File: src/rtl/cruiser_pkg.sv
// Shared types and default timing for the cruiser direction pad.
package cruiser_pkg;

  localparam int CNT_W_DEF         = 24;
  localparam int DEBOUNCE_DEF      = 250000;
  localparam int REPEAT_DELAY_DEF  = 15000000;
  localparam int REPEAT_PERIOD_DEF = 2500000;

  typedef enum logic [1:0] {
    IDLE,
    DELAY,
    REPEAT
  } state_t;

  typedef struct packed {
    logic up;
    logic down;
    logic left;
    logic right;
  } dir_t;

  // Opposing presses cancel; the orthogonal pair passes through.
  function automatic dir_t mask_dir(input dir_t d);
    dir_t m;
    m.up    = d.up & ~d.down;
    m.down  = d.down & ~d.up;
    m.left  = d.left & ~d.right;
    m.right = d.right & ~d.left;
    return m;
  endfunction

endpackage

File: src/rtl/cruiser_debounce.sv
// One button: 2-flop synchronizer followed by a stability counter.
module cruiser_debounce
  import cruiser_pkg::*;
#(
  parameter int CNT_W  = CNT_W_DEF,
  parameter int CYCLES = DEBOUNCE_DEF
) (
  input  logic clock,
  input  logic reset,
  input  logic raw,
  output logic level
);

  localparam logic [CNT_W-1:0] LAST = CNT_W'(CYCLES - 1);

  logic [1:0]       sync_q;
  logic [CNT_W-1:0] cnt_q;

  always_ff @(posedge clock or negedge reset) begin
    if (!reset) begin
      sync_q <= '0;
      cnt_q  <= '0;
      level  <= 1'b0;
    end else begin
      sync_q <= {sync_q[0], raw};
      if (sync_q[1] == level) begin
        cnt_q <= '0;
      end else if (cnt_q >= LAST) begin
        level <= sync_q[1];
        cnt_q <= '0;
      end else begin
        cnt_q <= cnt_q + 1'b1;
      end
    end
  end

endmodule

File: src/rtl/cruiser_pad.sv
// Debounced 4-way pad with move strobe; auto-repeat when
// CRUISER_PAD_REPEAT_EN is defined, single strobe per change otherwise.
module cruiser_pad
  import cruiser_pkg::*;
#(
  parameter int CNT_W           = CNT_W_DEF,
  parameter int DEBOUNCE_CYCLES = DEBOUNCE_DEF,
  parameter int REPEAT_DELAY    = REPEAT_DELAY_DEF,
  parameter int REPEAT_PERIOD   = REPEAT_PERIOD_DEF
) (
  input  logic clock,
  input  logic reset,
  input  logic btn_up,
  input  logic btn_down,
  input  logic btn_left,
  input  logic btn_right,
  output logic up,
  output logic down,
  output logic left,
  output logic right,
  output logic enable
);

  localparam longint CNT_MAX = (longint'(1) << CNT_W) - 1;
  localparam bit PARAMS_OK =
    (longint'(DEBOUNCE_CYCLES) <= CNT_MAX) &&
    (longint'(REPEAT_DELAY) <= CNT_MAX) &&
    (longint'(REPEAT_PERIOD) <= CNT_MAX);

  logic [3:0] raw_v;
  logic [3:0] db_v;
  dir_t       masked;
  dir_t       dir_q;
  state_t     state_q;
  state_t     state_d;
  logic       enable_q;
  logic       strobe_d;
  logic       active;
  logic       changed;
  logic       term;

  assign raw_v = {btn_up, btn_down, btn_left, btn_right};

  for (genvar i = 0; i < 4; i++) begin : g_btn
    cruiser_debounce #(
      .CNT_W  (CNT_W),
      .CYCLES (DEBOUNCE_CYCLES)
    ) u_db (
      .clock (clock),
      .reset (reset),
      .raw   (raw_v[i]),
      .level (db_v[i])
    );
  end

  assign masked  = mask_dir(dir_t'(db_v));
  assign active  = |masked;
  assign changed = masked != dir_q;

`ifdef CRUISER_PAD_REPEAT_EN
  localparam logic [CNT_W-1:0] DELAY_LAST  = CNT_W'(REPEAT_DELAY - 1);
  localparam logic [CNT_W-1:0] PERIOD_LAST = CNT_W'(REPEAT_PERIOD - 1);

  logic [CNT_W-1:0] cnt_q;
  logic [CNT_W-1:0] cnt_d;

  assign term = ((state_q == DELAY) && (cnt_q >= DELAY_LAST)) ||
                ((state_q == REPEAT) && (cnt_q >= PERIOD_LAST));

  always_ff @(posedge clock or negedge reset) begin
    if (!reset) cnt_q <= '0;
    else        cnt_q <= cnt_d;
  end
`else
  assign term = 1'b0;
`endif

  always_ff @(posedge clock or negedge reset) begin
    if (!reset) begin
      state_q  <= IDLE;
      dir_q    <= '0;
      enable_q <= 1'b0;
    end else begin
      state_q  <= state_d;
      dir_q    <= masked;
      enable_q <= strobe_d;
    end
  end

  always_comb begin
    state_d = state_q;
`ifdef CRUISER_PAD_REPEAT_EN
    cnt_d   = cnt_q;
`endif
    if (!active) begin
      state_d = IDLE;
`ifdef CRUISER_PAD_REPEAT_EN
      cnt_d   = '0;
`endif
    end else begin
      unique case (state_q)
        IDLE: begin
          state_d = DELAY;
`ifdef CRUISER_PAD_REPEAT_EN
          cnt_d   = '0;
`endif
        end
        DELAY, REPEAT: begin
          if (changed) begin
            state_d = DELAY;
`ifdef CRUISER_PAD_REPEAT_EN
            cnt_d   = '0;
`endif
          end else if (term) begin
            state_d = REPEAT;
`ifdef CRUISER_PAD_REPEAT_EN
            cnt_d   = '0;
`endif
          end else begin
`ifdef CRUISER_PAD_REPEAT_EN
            if (cnt_q != '1) cnt_d = cnt_q + 1'b1;
`endif
          end
        end
        default: state_d = IDLE;
      endcase
    end
  end

  // A strobe is never issued back to back, even if events collide.
  always_comb begin
    strobe_d = 1'b0;
    if (active && !enable_q)
      strobe_d = (state_q == IDLE) || changed || term;
  end

  assign up     = dir_q.up;
  assign down   = dir_q.down;
  assign left   = dir_q.left;
  assign right  = dir_q.right;
  assign enable = enable_q;

  always_ff @(posedge clock) begin
    assert (PARAMS_OK)
      else $error("cruiser_pad: timing parameter exceeds counter range");
  end

endmodule

File: config.mk
export PLATFORM = asap7
export DESIGN_NAME = cruiser_pad
export DESIGN_NICKNAME = d
export VERILOG_FILES = /design/src/rtl/cruiser_pkg.sv /design/src/rtl/cruiser_debounce.sv /design/src/rtl/cruiser_pad.sv
export SDC_FILE = /design/constraint.sdc
export NUM_CORES = 1
export LEC_CHECK = 0
export BUFFER_PORTS_ARGS = -buffer_cell BUFx2_ASAP7_75t_R
export CAP_MARGIN = 40
export CORE_MARGIN = 1
export CORE_UTILIZATION = 56
export CORNER = TC
export DETAILED_ROUTE_END_ITERATION = 8
export GPL_TIMING_DRIVEN = 0
export PLACE_DENSITY = 0.78
export SYNTH_ARGS = -nofsm -noshare
export SYNTH_HDL_FRONTEND = slang
export SYNTH_SLANG_ARGS = --single-unit
File: constraint.sdc
# times in ps, capacitances in fF
create_clock -name clock -period 250 [get_ports clock]
set_input_delay 12.5 -clock clock [delete_from_list [all_inputs] [get_ports clock]]
set_output_delay 12.5 -clock clock [all_outputs]
set_load 3 [all_outputs]
==> results of run 1 <==
-- layout make-up --
type | count | area [µm²] | share of cell area [%]
sequential | 90 | 34.12 | 38.22
multi-input combinational | 275 | 31.20 | 34.96
timing repair buffer | 140 | 13.15 | 14.73
tie | 90 | 3.937 | 4.410
tap | 80 | 2.333 | 2.614
buffer | 13 | 1.677 | 1.878
clock buffer | 13 | 1.414 | 1.584
inverter | 29 | 1.283 | 1.437
clock inverter | 2 | 0.1458 | 0.1633
-- registers in the layout, summed over array words and instances (netlist names) --
signal,flops
g_btn.u_db.sync_q,8
state_q,1
down,1
left,1
g_btn.u_db.cnt_q,72
enable,1
g_btn.u_db.level,4
up,1
right,1
-- Yosys cell counts --
cell type    count
AOI221x1         2
AND3x2           3
OR2x2           14
OR5x1           14
AND2x2          17
OR4x1           17
OA211x2         12
OAI21x1         25
AND5x1           1
AO31x2           5
BUFx6f           2
BUFx2            4
BUFx4f           1
AOI211x1         1
TIEHIx1          1
NOR2x1           6
AND4x1          17
AOI22x1          2
AOI21x1          2
XOR2x2          16
NAND2x1         26
INVx1           29
AND5x2           1
BUFx3            7
AND3x1          38
AO221x1          3
AO211x2          1
AO21x1           6
OR3x1           26
XNOR2x2          4
NOR3x1           5
DFFASRHQNx1     90
OA31x2           2
OA21x2           9
-- final timing paths --
| path | startpoint | slack [ps] | endpoint |
|---|---|---|---|
| worst max-delay path | g_btn[2].u_db.cnt_q[0] | -19 | g_btn[2].u_db.cnt_q[15] |
| worst min-delay path | btn_up | 13 | g_btn[3].u_db.sync_q[0] |
| worst max register to register | g_btn[2].u_db.cnt_q[0] | -19 | g_btn[2].u_db.cnt_q[15] |
| worst min register to register | g_btn[1].u_db.sync_q[0] | 44 | g_btn[1].u_db.sync_q[1] |
| max in group asynchronous | reset | 146 | g_btn[0].u_db.cnt_q[10] |
| min in group asynchronous | reset | 13 | g_btn[2].u_db.cnt_q[3] |
-- logic make-up (layout without fill, tap and decap cells) --
logic type | Yosys count | in the layout | synth area share, %
and+or+nand+nor | 185 | 185 | 26.53
DFF | 90 | 90 | 51.06
AOI/OAI and AO/OA | 70 | 70 | 13.68
buffers and inverters | 43 | 197 | 3.862
xor gates and xnor gates | 20 | 20 | 4.800
other | 1 | 90 | 0.06546
-- cell usage in the layout, fill, tap and decap left out, types with 2 or more instances in the layout --
cell and n:
OA31x2 2, AND2x2 7, BUFx4 9, OA211x2 12
NOR3x1 3, AO31x2 5, BUFx6f 11, BUFx3 102
BUFx8 2, AOI21x1 2, DFFASRHQNx1 90, AOI221x1 2
BUFx12f 3, AOI22x1 2, INVx1 28, OR5x1 14
NAND2x1 26, OR4x1 16, BUFx4f 2, NOR3x2 2
OAI21x1 25, TIEHIx1 90, OA21x2 9, AO221x1 3
NOR2x1 5, XOR2x2 16, OR2x2 14, AND5x2 2
OR3x1 25, AND2x4 10, AND3x2 3, AND3x1 38
AO21x1 6, INVx3 2, XNOR2x2 4, BUFx24 2
AND4x1 16, BUFx2 35
-- per-stage QoR --
step | setup TNS, ps | worst slack [ps] | util (%)
CTS | -416.0 | -23.99 | 73.25
detailed placement | -1762 | -44.90 | 64.19
global route | -780.7 | -23.87 | 76.14
finish | -430.3 | -19.13 | 76.14
floorplan | -711.7 | -31.56 | -
global placement | -1624 | -42.09 | 63.43
-- where the power goes --
group          internal, µW  total (µW)  leakage, µW  switching (µW)
logic                  36.4        75.3       0.0627            38.9
clock network           103         238      0.00184             135
registers               252         256       0.0131            4.50
-- critical path, cell delays in order (launching register included) --
cell	delay (ps)
DFFASRHQNx1	65
OR5x1	62
OR4x1	56
BUFx6f	28
OAI21x1	12
OA211x2	28
-- repair_timing --
action                                  in CTS  in global routing
resized for setup                           13                 14
gates cloned                                 6                  1
hold buffers                                19                  0
setup buffers                               71                 31
pin swaps                                   39                 36
endpoints found under the hold margin       78                  0
endpoints found under the setup margin      73                 69
-- per-layer routing --
layer	routed length (µm)	share of wire, %
M7	0	0
M6	0	0
M5	21	1.6
M4	94	7.3
M3	692	54
M2	474	37
==> flow_summary_export.csv, run 1 <==
group,metric,value,unit
outcome,status,"finished, violations left",
outcome,violations,"negative setup slack",
die,rows,40,
routing,vias,4980,
sta,holdWs,13.03,ps
clock_network,numCtsBuffers,9,
die,pin_count,11,
finish,drive_above_1_share,39.88,%
worst_setup_path,crit_fanout,5,
global_routing,grt_pass1_wl,2081,µm
finish,nets,654,
worst_setup_path,crit_type,"reg -> reg",
place,port_buffers,10,
die,start_util,57.00,%
finish,design_area,89.26,µm²
pwr,peakVddDrop,4940,µV
synth,yosysWarnings,1,
routing,dr.first_iter.drc_count,89,
hold_path,hold_depth,5,
clock_network,htree_levels,3,
synth,synth_top_area_share,51.06,%
routing,vias_per_cell,6.803,
worst_setup_path,required,297,ps
sta,max_clock_freq,3716,MHz
routing,drc_errors,0,
global_routing,m4_usage,1.515,%
global_routing,grt_overflow,0,
finish,fillers,528,
clock_network,clock_sinks,90,
pwr,total_power,569.8,µW
worst_setup_path,crit_path_end_kind,"flip-flop",
sta,finClkSkew,4.390,ps
finish,syn_to_final_growth,33.58,%
global_routing,m3_usage,20.14,%
global_routing,grt.busiest_layer,"M2",
global_routing,grtUsagem2,21.51,%
die,die_area,167.0,µm²
pwr,leakage,0.07764,µW
clock_network,cts_max_path_buffers,2,
sta,finalHoldViolCount,0,
routing,drtPass1Iterations,4,
die,die_height,12.92,µm
place,place.gp.congestion,0.5428,
synth,synth_area_leader_cell,"DFFASRHQNx1",
routing,antenna_left,0,
synth,synthCells,409,
hold_path,hold_class,"in -> reg",
sta,max_slew_margin,34.04,%
sta,grt_setup_unrepaired,"yes",
clock_network,clk_latency,64,ps
clock_network,cts_tree,"built",
clock_network,path_clk_slew,26,ps
place,placedCellCount,590,
worst_setup_path,cp.arrival,316,ps
routing,avgRoutedWirePerCell,1.751,µm
sta,tightestPinTransition,211.1,ps
synth,avgSynthCellArea,0.1634,µm²
die,die_w,12.92,µm
finish,stdcell_count,732,
clock_network,root_buffer,"BUFx4",
synth,synth_top_cells_by_area,"DFFASRHQNx1, AND3x1, OAI21x1",
sta,fin_ws,-19.13,ps
sta,fin_crit,269.1,ps
sta,setup_viol,50,
flow_run,drv_cap,0,
worst_setup_path,crit_path_start_kind,"flip-flop",
synth,syn-cell-area,66.82,µm²
synth,ys_ff_latch,90,
finish,antennaDiodeCount,0,
routing,drt_wl_total,1282,µm
sta,finalCritPeriodShare,107.7,%
global_routing,grt_max_degree,46,
pwr,p_per_area,6384,nW/µm²
worst_setup_path,r2r_cells,5,
sta,drv_slew,0,
place,post-dp-hpwl,743.3,µm
place,placed_cell_area,75.25,µm²
synth,synth-seq-area-share,51.06,%
global_routing,first_global_vias,4577,
synth,yosys.cell_types.count,34,
die,core_area,117.2,µm²
global_routing,grt.total_usage,9.338,%
(Power assumes the default switching activity.)
==> inputs of run 2 (changes only) <==
- CORE_UTILIZATION: 56 -> 43
- PLACE_DENSITY: 0.78 -> 0.63
==> run 2 against run 1 <==
The run still ends with negative setup slack unresolved; final cell count up 0.68%; worst hold slack got worse by 1.3 ps; non-clock buffer count shrank 6; sequential power hardly changed; fmax down 3.1%; setup slack lost 8.5 ps; via count shrank 2.9%; critical path type unchanged; first-iteration DRC count rose by 13%.
==> flow_summary_export.csv, run 2 (synthesized netlist as in run 1, its figures left out) <==
group,metric,value,unit
outcome,status,"finished, violations left",
outcome,violations,"negative setup slack",
finish,final_util,59.09,%
hold_path,hold_class,"in -> reg",
worst_setup_path,reg2reg_to,"g_btn[2].u_db.cnt_q[15]",
finish,final_common_cell,"BUFx3",
worst_setup_path,crit_path_start_kind,"flip-flop",
flow_run,drv_cap,0,
die,core_area,150.9,µm²
sta,max_slew_margin,75.91,%
routing,dr.first_iter.drc_count,101,
clock_network,clk_latency,66,ps
routing,antenna_left,0,
clock_network,clock_sinks,90,
place,port_buffers,10,
pwr,p_per_area,6784,nW/µm²
hold_path,hold_depth,5,
worst_setup_path,r2r-start,"g_btn[2].u_db.cnt_q[3]",
sta,drv_slew,0,
die,die_w,14.47,µm
finish,antennaDiodeCount,0,
die,die_height,14.47,µm
routing,drtPass1Iterations,3,
clock_network,root_buffer,"BUFx4",
routing,drt_wl_total,1225,µm
finish,largest_registers,"g_btn.u_db.cnt_q: 72 flops, g_btn.u_db.sync_q: 8 flops, g_btn.u_db.level: 4 flops",
clock_network,path_clk_slew,27,ps
routing,vias,4835,
global_routing,grt_pass1_wl,1977,µm
finish,largest_reg_flops,72,
die,pin_count,11,
finish,fillers,779,
global_routing,grt_max_degree,45,
pwr,leakage,0.07614,µW
finish,layout_common_cells,"BUFx3, DFFASRHQNx1, TIEHIx1",
worst_setup_path,cp.arrival,326,ps
worst_setup_path,required,298,ps
sta,holdWs,11.74,ps
routing,drc_errors,0,
global_routing,grt.busiest_layer,"M2",
global_routing,grtUsagem2,15.85,%
sta,finClkSkew,4.473,ps
clock_network,cts_max_path_buffers,2,
clock_network,cts_tree,"built",
finish,seq_area,34.12,µm²
worst_setup_path,crit_path_end_kind,"flip-flop",
place,place.gp.congestion,0.5349,
sta,fin_crit,277.6,ps
worst_setup_path,crit_fanout,6,
hold_path,min_to,"g_btn[3].u_db.sync_q[0]",
sta,setup_viol,56,
sta,finalHoldViolCount,0,
sta,fin_ws,-27.64,ps
clock_network,numCtsBuffers,9,
global_routing,grt.total_usage,7.190,%
sta,grt_setup_unrepaired,"yes",
worst_setup_path,crit_type,"reg -> reg",
finish,nets,648,
sta,tightestPinTransition,77.08,ps
die,die_area,209.2,µm²
finish,multi_input_area,31.13,µm²
global_routing,first_global_vias,4296,
routing,vias_per_cell,6.560,
worst_setup_path,reg2reg_slack,-28,ps
finish,syn_to_final_growth,33.45,%
die,start_util,44.28,%
pwr,peakVddDrop,2637,µV
place,post-dp-hpwl,727.8,µm
global_routing,m4_usage,1.603,%
hold_path,hold_start,"btn_up",
global_routing,grt_overflow,0,
die,rows,45,
sta,max_clock_freq,3602,MHz
finish,drive_above_1_share,39.10,%
clock_network,htree_levels,3,
global_routing,m3_usage,15.26,%
routing,avgRoutedWirePerCell,1.662,µm
sta,finalCritPeriodShare,111.1,%
finish,regMostFlops,"g_btn.u_db.cnt_q",
worst_setup_path,r2r_cells,6,
run 2: layout make-up:
class                      instances  area share, %
buffer                            14          1.978
clock buffer                      13          1.848
clock inverter                     3         0.2616
inverter                          29          1.439
multi-input combinational        275          34.91
sequential                        90          38.26
tap                               90          2.943
tie                               90          4.415
timing repair buffer             133          13.95
run 2: worst max-delay path, stage by stage (launching register included):
cell and delay, ps:
DFFASRHQNx1 70, OR5x1 48, BUFx3 25, OR4x1 50
BUFx6f 28, OAI21x1 11, OA211x2 28
run 2: what timing repair did:
action | in CTS | in global routing
pin swaps | 49 | 32
setup buffers | 69 | 26
hold buffers | 21 | 0
endpoints found under the setup margin | 71 | 70
hold endpoints to repair | 94 | 0
gates cloned | 5 | 0
gates resized for setup | 16 | 10
run 2: through the flow:
stage | cells | power [µW] | TNS, ps | area, µm² | worst slack (ps)
after floorplan | 498 | 297.2 | -711.7 | 71.30 | -31.56
after global placement | 598 | 309.4 | -1700 | 74.65 | -45.29
after detailed placement | 600 | 314.4 | -1770 | 75.54 | -45.98
after CTS | 711 | 599.6 | -577.0 | 86.37 | -27.13
after global routing | 737 | 626.9 | -1089 | 89.17 | -35.17
final | 737 | 604.9 | -666.3 | 89.17 | -27.64
run 2: metal layers:
metal  wire [µm]  vias to the layer above
M7             0                        -
M6             0                        0
M5            26                        0
M4            59                       21
M3           662                      167
M2           477                     2795
M1             -                     1852
run 2: power breakdown:
group	internal [µW]	total, µW	switching (µW)
Sequential	252	257	5.27
Combinational	38.3	76.7	38.3
Clock	127	271	145
run 2: worst max-delay path by stage:
stage | start | end | slack (ps)
3_5_place_dp | g_btn[1].u_db.cnt_q[1] | g_btn[1].u_db.cnt_q[11] | -46
4_1_cts | g_btn[3].u_db.cnt_q[0] | g_btn[3].u_db.cnt_q[9] | -27
3_3_place_gp | g_btn[1].u_db.cnt_q[0] | g_btn[1].u_db.cnt_q[11] | -45
6_report | g_btn[2].u_db.cnt_q[3] | g_btn[2].u_db.cnt_q[15] | -28
2_1_floorplan | g_btn[3].u_db.cnt_q[1] | g_btn[3].u_db.cnt_q[9] | -32
5_1_grt | g_btn[3].u_db.cnt_q[0] | g_btn[3].u_db.cnt_q[13] | -35
==> inputs of run 3 (changes only) <==
- MAX_ROUTING_LAYER: default -> M5
==> run 3 against run 2 <==
The flow still finishes with violations (negative setup slack); non-clock buffer count down 1; clock skew shrank 0.24 ps; utilization is 0.14 points lower; setup slack improved by 1.2 ps; combinational power is 3.0% lower; via count fell by 0.29%; sequential power about the same; routed wire length is 0.65% lower; cell area decreased by 0.23%.
==> flow_summary_export.csv, run 3 (synthesized netlist as in run 1, its figures left out) <==
group,metric,value,unit
outcome,status,"finished, violations left",
outcome,violations,"negative setup slack",
worst_setup_path,crit_fanout,6,
routing,vias,4821,
worst_setup_path,required,298,ps
pwr,p_int,415.3,µW
finish,seq_area,34.12,µm²
finish,multi_input_area,31.01,µm²
hold_path,hold_class,"in -> reg",
global_routing,grt.total_usage,9.356,%
finish,syn_to_final_growth,33.14,%
place,placed_cell_area,75.54,µm²
place,post-dp-hpwl,727.8,µm
place,place_ws,-46.01,ps
finish,final_common_cell,"BUFx3",
global_routing,grt_pass1_wl,1976,µm
worst_setup_path,cpPeakStageDelay,70,ps
worst_setup_path,path_cells,"OR5x1 -> BUFx3 -> OR4x1 -> BUFx6f -> OAI21x1 -> OA211x2",
sta,drv_slew,0,
sta,grt_setup_unrepaired,"yes",
routing,drc_errors,0,
sta,holdWs,12.44,ps
die,core_area,150.9,µm²
sta,fin_crit,276.5,ps
sta,setup_viol,53,
routing,drtPass1Iterations,3,
place,port_buffers,10,
finish,layout_common_cells,"BUFx3, DFFASRHQNx1, TIEHIx1",
pwr,p_seq_share,42.7,%
die,pin_count,11,
routing,antenna_left,0,
pwr,p_per_area,6770,nW/µm²
routing,drt_wl_total,1217,µm
finish,largest_registers,"g_btn.u_db.cnt_q: 72 flops, g_btn.u_db.sync_q: 8 flops, g_btn.u_db.level: 4 flops",
worst_setup_path,crit_path_end_kind,"flip-flop",
finish,antennaDiodeCount,0,
pwr,leakage,0.07584,µW
hold_path,hold_start,"btn_down",
worst_setup_path,reg2reg_to,"g_btn[2].u_db.cnt_q[15]",
pwr,swShare,31.04,%
global_routing,grt_max_degree,45,
routing,dr.first_iter.drc_count,76,
sta,tightestPinTransition,76.71,ps
clock_network,path_clk_slew,26,ps
hold_path,hold_depth,5,
die,rows,45,
worst_setup_path,r2r-start,"g_btn[2].u_db.cnt_q[3]",
finish,largest_reg_flops,72,
clock_network,numCtsBuffers,9,
clock_network,clk_latency,65,ps
sta,setup_tns,-581.8,ps
worst_setup_path,crit_path_start,"g_btn[2].u_db.cnt_q[3]",
clock_network,htree_levels,3,
finish,regMostFlops,"g_btn.u_db.cnt_q",
pwr,power_switching,187.0,µW
flow_run,drv_cap,0,
clock_network,root_buffer,"BUFx4",
global_routing,grt_overflow,0,
die,die_area,209.2,µm²
clock_network,clock_sinks,90,
pwr,pwr-share-clk,45.0,%
worst_setup_path,r2r_cells,6,
worst_setup_path,reg2reg_slack,-26,ps
clock_network,cts_tree,"built",
sta,fin_ws,-26.48,ps
sta,max_slew_margin,76.03,%
routing,avgRoutedWirePerCell,1.654,µm
die,start_util,44.28,%
pwr,combPwrFrac,12.4,%
worst_setup_path,crit_path_start_kind,"flip-flop",
worst_setup_path,cp.arrival,325,ps
sta,finalHoldViolCount,0,
sta,finClkSkew,4.229,ps
finish,nets,647,
global_routing,first_global_vias,4289,
die,die_w,14.47,µm
finish,final_util,58.96,%
finish,fillers,776,
die,die_height,14.47,µm
sta,finalCritPeriodShare,110.6,%
place,place.gp.congestion,0.5529,
sta,max_clock_freq,3617,MHz
routing,vias_per_cell,6.550,
hold_path,min_to,"g_btn[2].u_db.sync_q[0]",
finish,drive_above_1_share,39.16,%
clock_network,cts_max_path_buffers,2,
worst_setup_path,critPathSlowestCell,"DFFASRHQNx1",
pwr,peakVddDrop,2632,µV
worst_setup_path,crit_type,"reg -> reg",
finish,design_area,88.97,µm²
## run 3: worst max path at each step
stage / cells past startpoint / slack [ps] / to
after global placement: 4 / -45 / g_btn[1].u_db.cnt_q[11]
final: 6 / -26 / g_btn[2].u_db.cnt_q[15]
after floorplan: 5 / -32 / g_btn[3].u_db.cnt_q[9]
after detailed placement: 4 / -46 / g_btn[1].u_db.cnt_q[11]
after global routing: 5 / -31 / g_btn[3].u_db.cnt_q[9]
after CTS: 5 / -27 / g_btn[3].u_db.cnt_q[9]
## run 3: layer usage
metal	vias up	wire length, µm	global-route usage (%)
M1	1850	-	-
M2	2791	487	15.99
M3	158	652	15.21
M4	22	53	1.490
M5	0	23	2.259
M6	0	0	-
M7	-	0	-
## run 3: power groups by stage
stage | clock (µW) | combinational (µW) | sequential (µW)
final | 271 | 74.4 | 257
after global routing | 289 | 78.2 | 257
after floorplan | 0 | 29.7 | 267
after detailed placement | 0 | 45.8 | 269
after global placement | 0 | 40.9 | 268
after CTS | 275 | 66.9 | 257
## run 3: critical path: cells and delay by family, from the launching register on
kind                   cells  cell delay (ps)
AO/OA/AOI/OAI              2               39
AND/OR/NAND/NOR            2               97
flip-flops                 1               70
buffers and inverters      2               52
## run 3: cell type report
cell class              count  area share (%)
tie cells                  90           4.425
well taps                  90           2.950
multi-input cells         275           34.86
repair buffers            132           13.88
clock buffers              13           1.852
inverters                  29           1.442
flip-flops and latches     90           38.35
plain buffers              14           1.983
clock inverters             3          0.2622
## run 3: metrics by stage
step           total power, µW  cells
2_1_floorplan            297.2    498
3_3_place_gp             309.4    598
3_5_place_dp             314.4    600
4_1_cts                  599.6    711
5_1_grt                  624.5    736
6_report                 602.3    736
## run 3: what timing repair did
item | in CTS | in global routing
hold endpoints to repair | 94 | 0
cloned | 5 | 0
pin swaps | 49 | 33
hold buffers | 21 | 0
resized for setup | 16 | 8
setup buffers | 69 | 25
setup endpoints to repair | 71 | 70
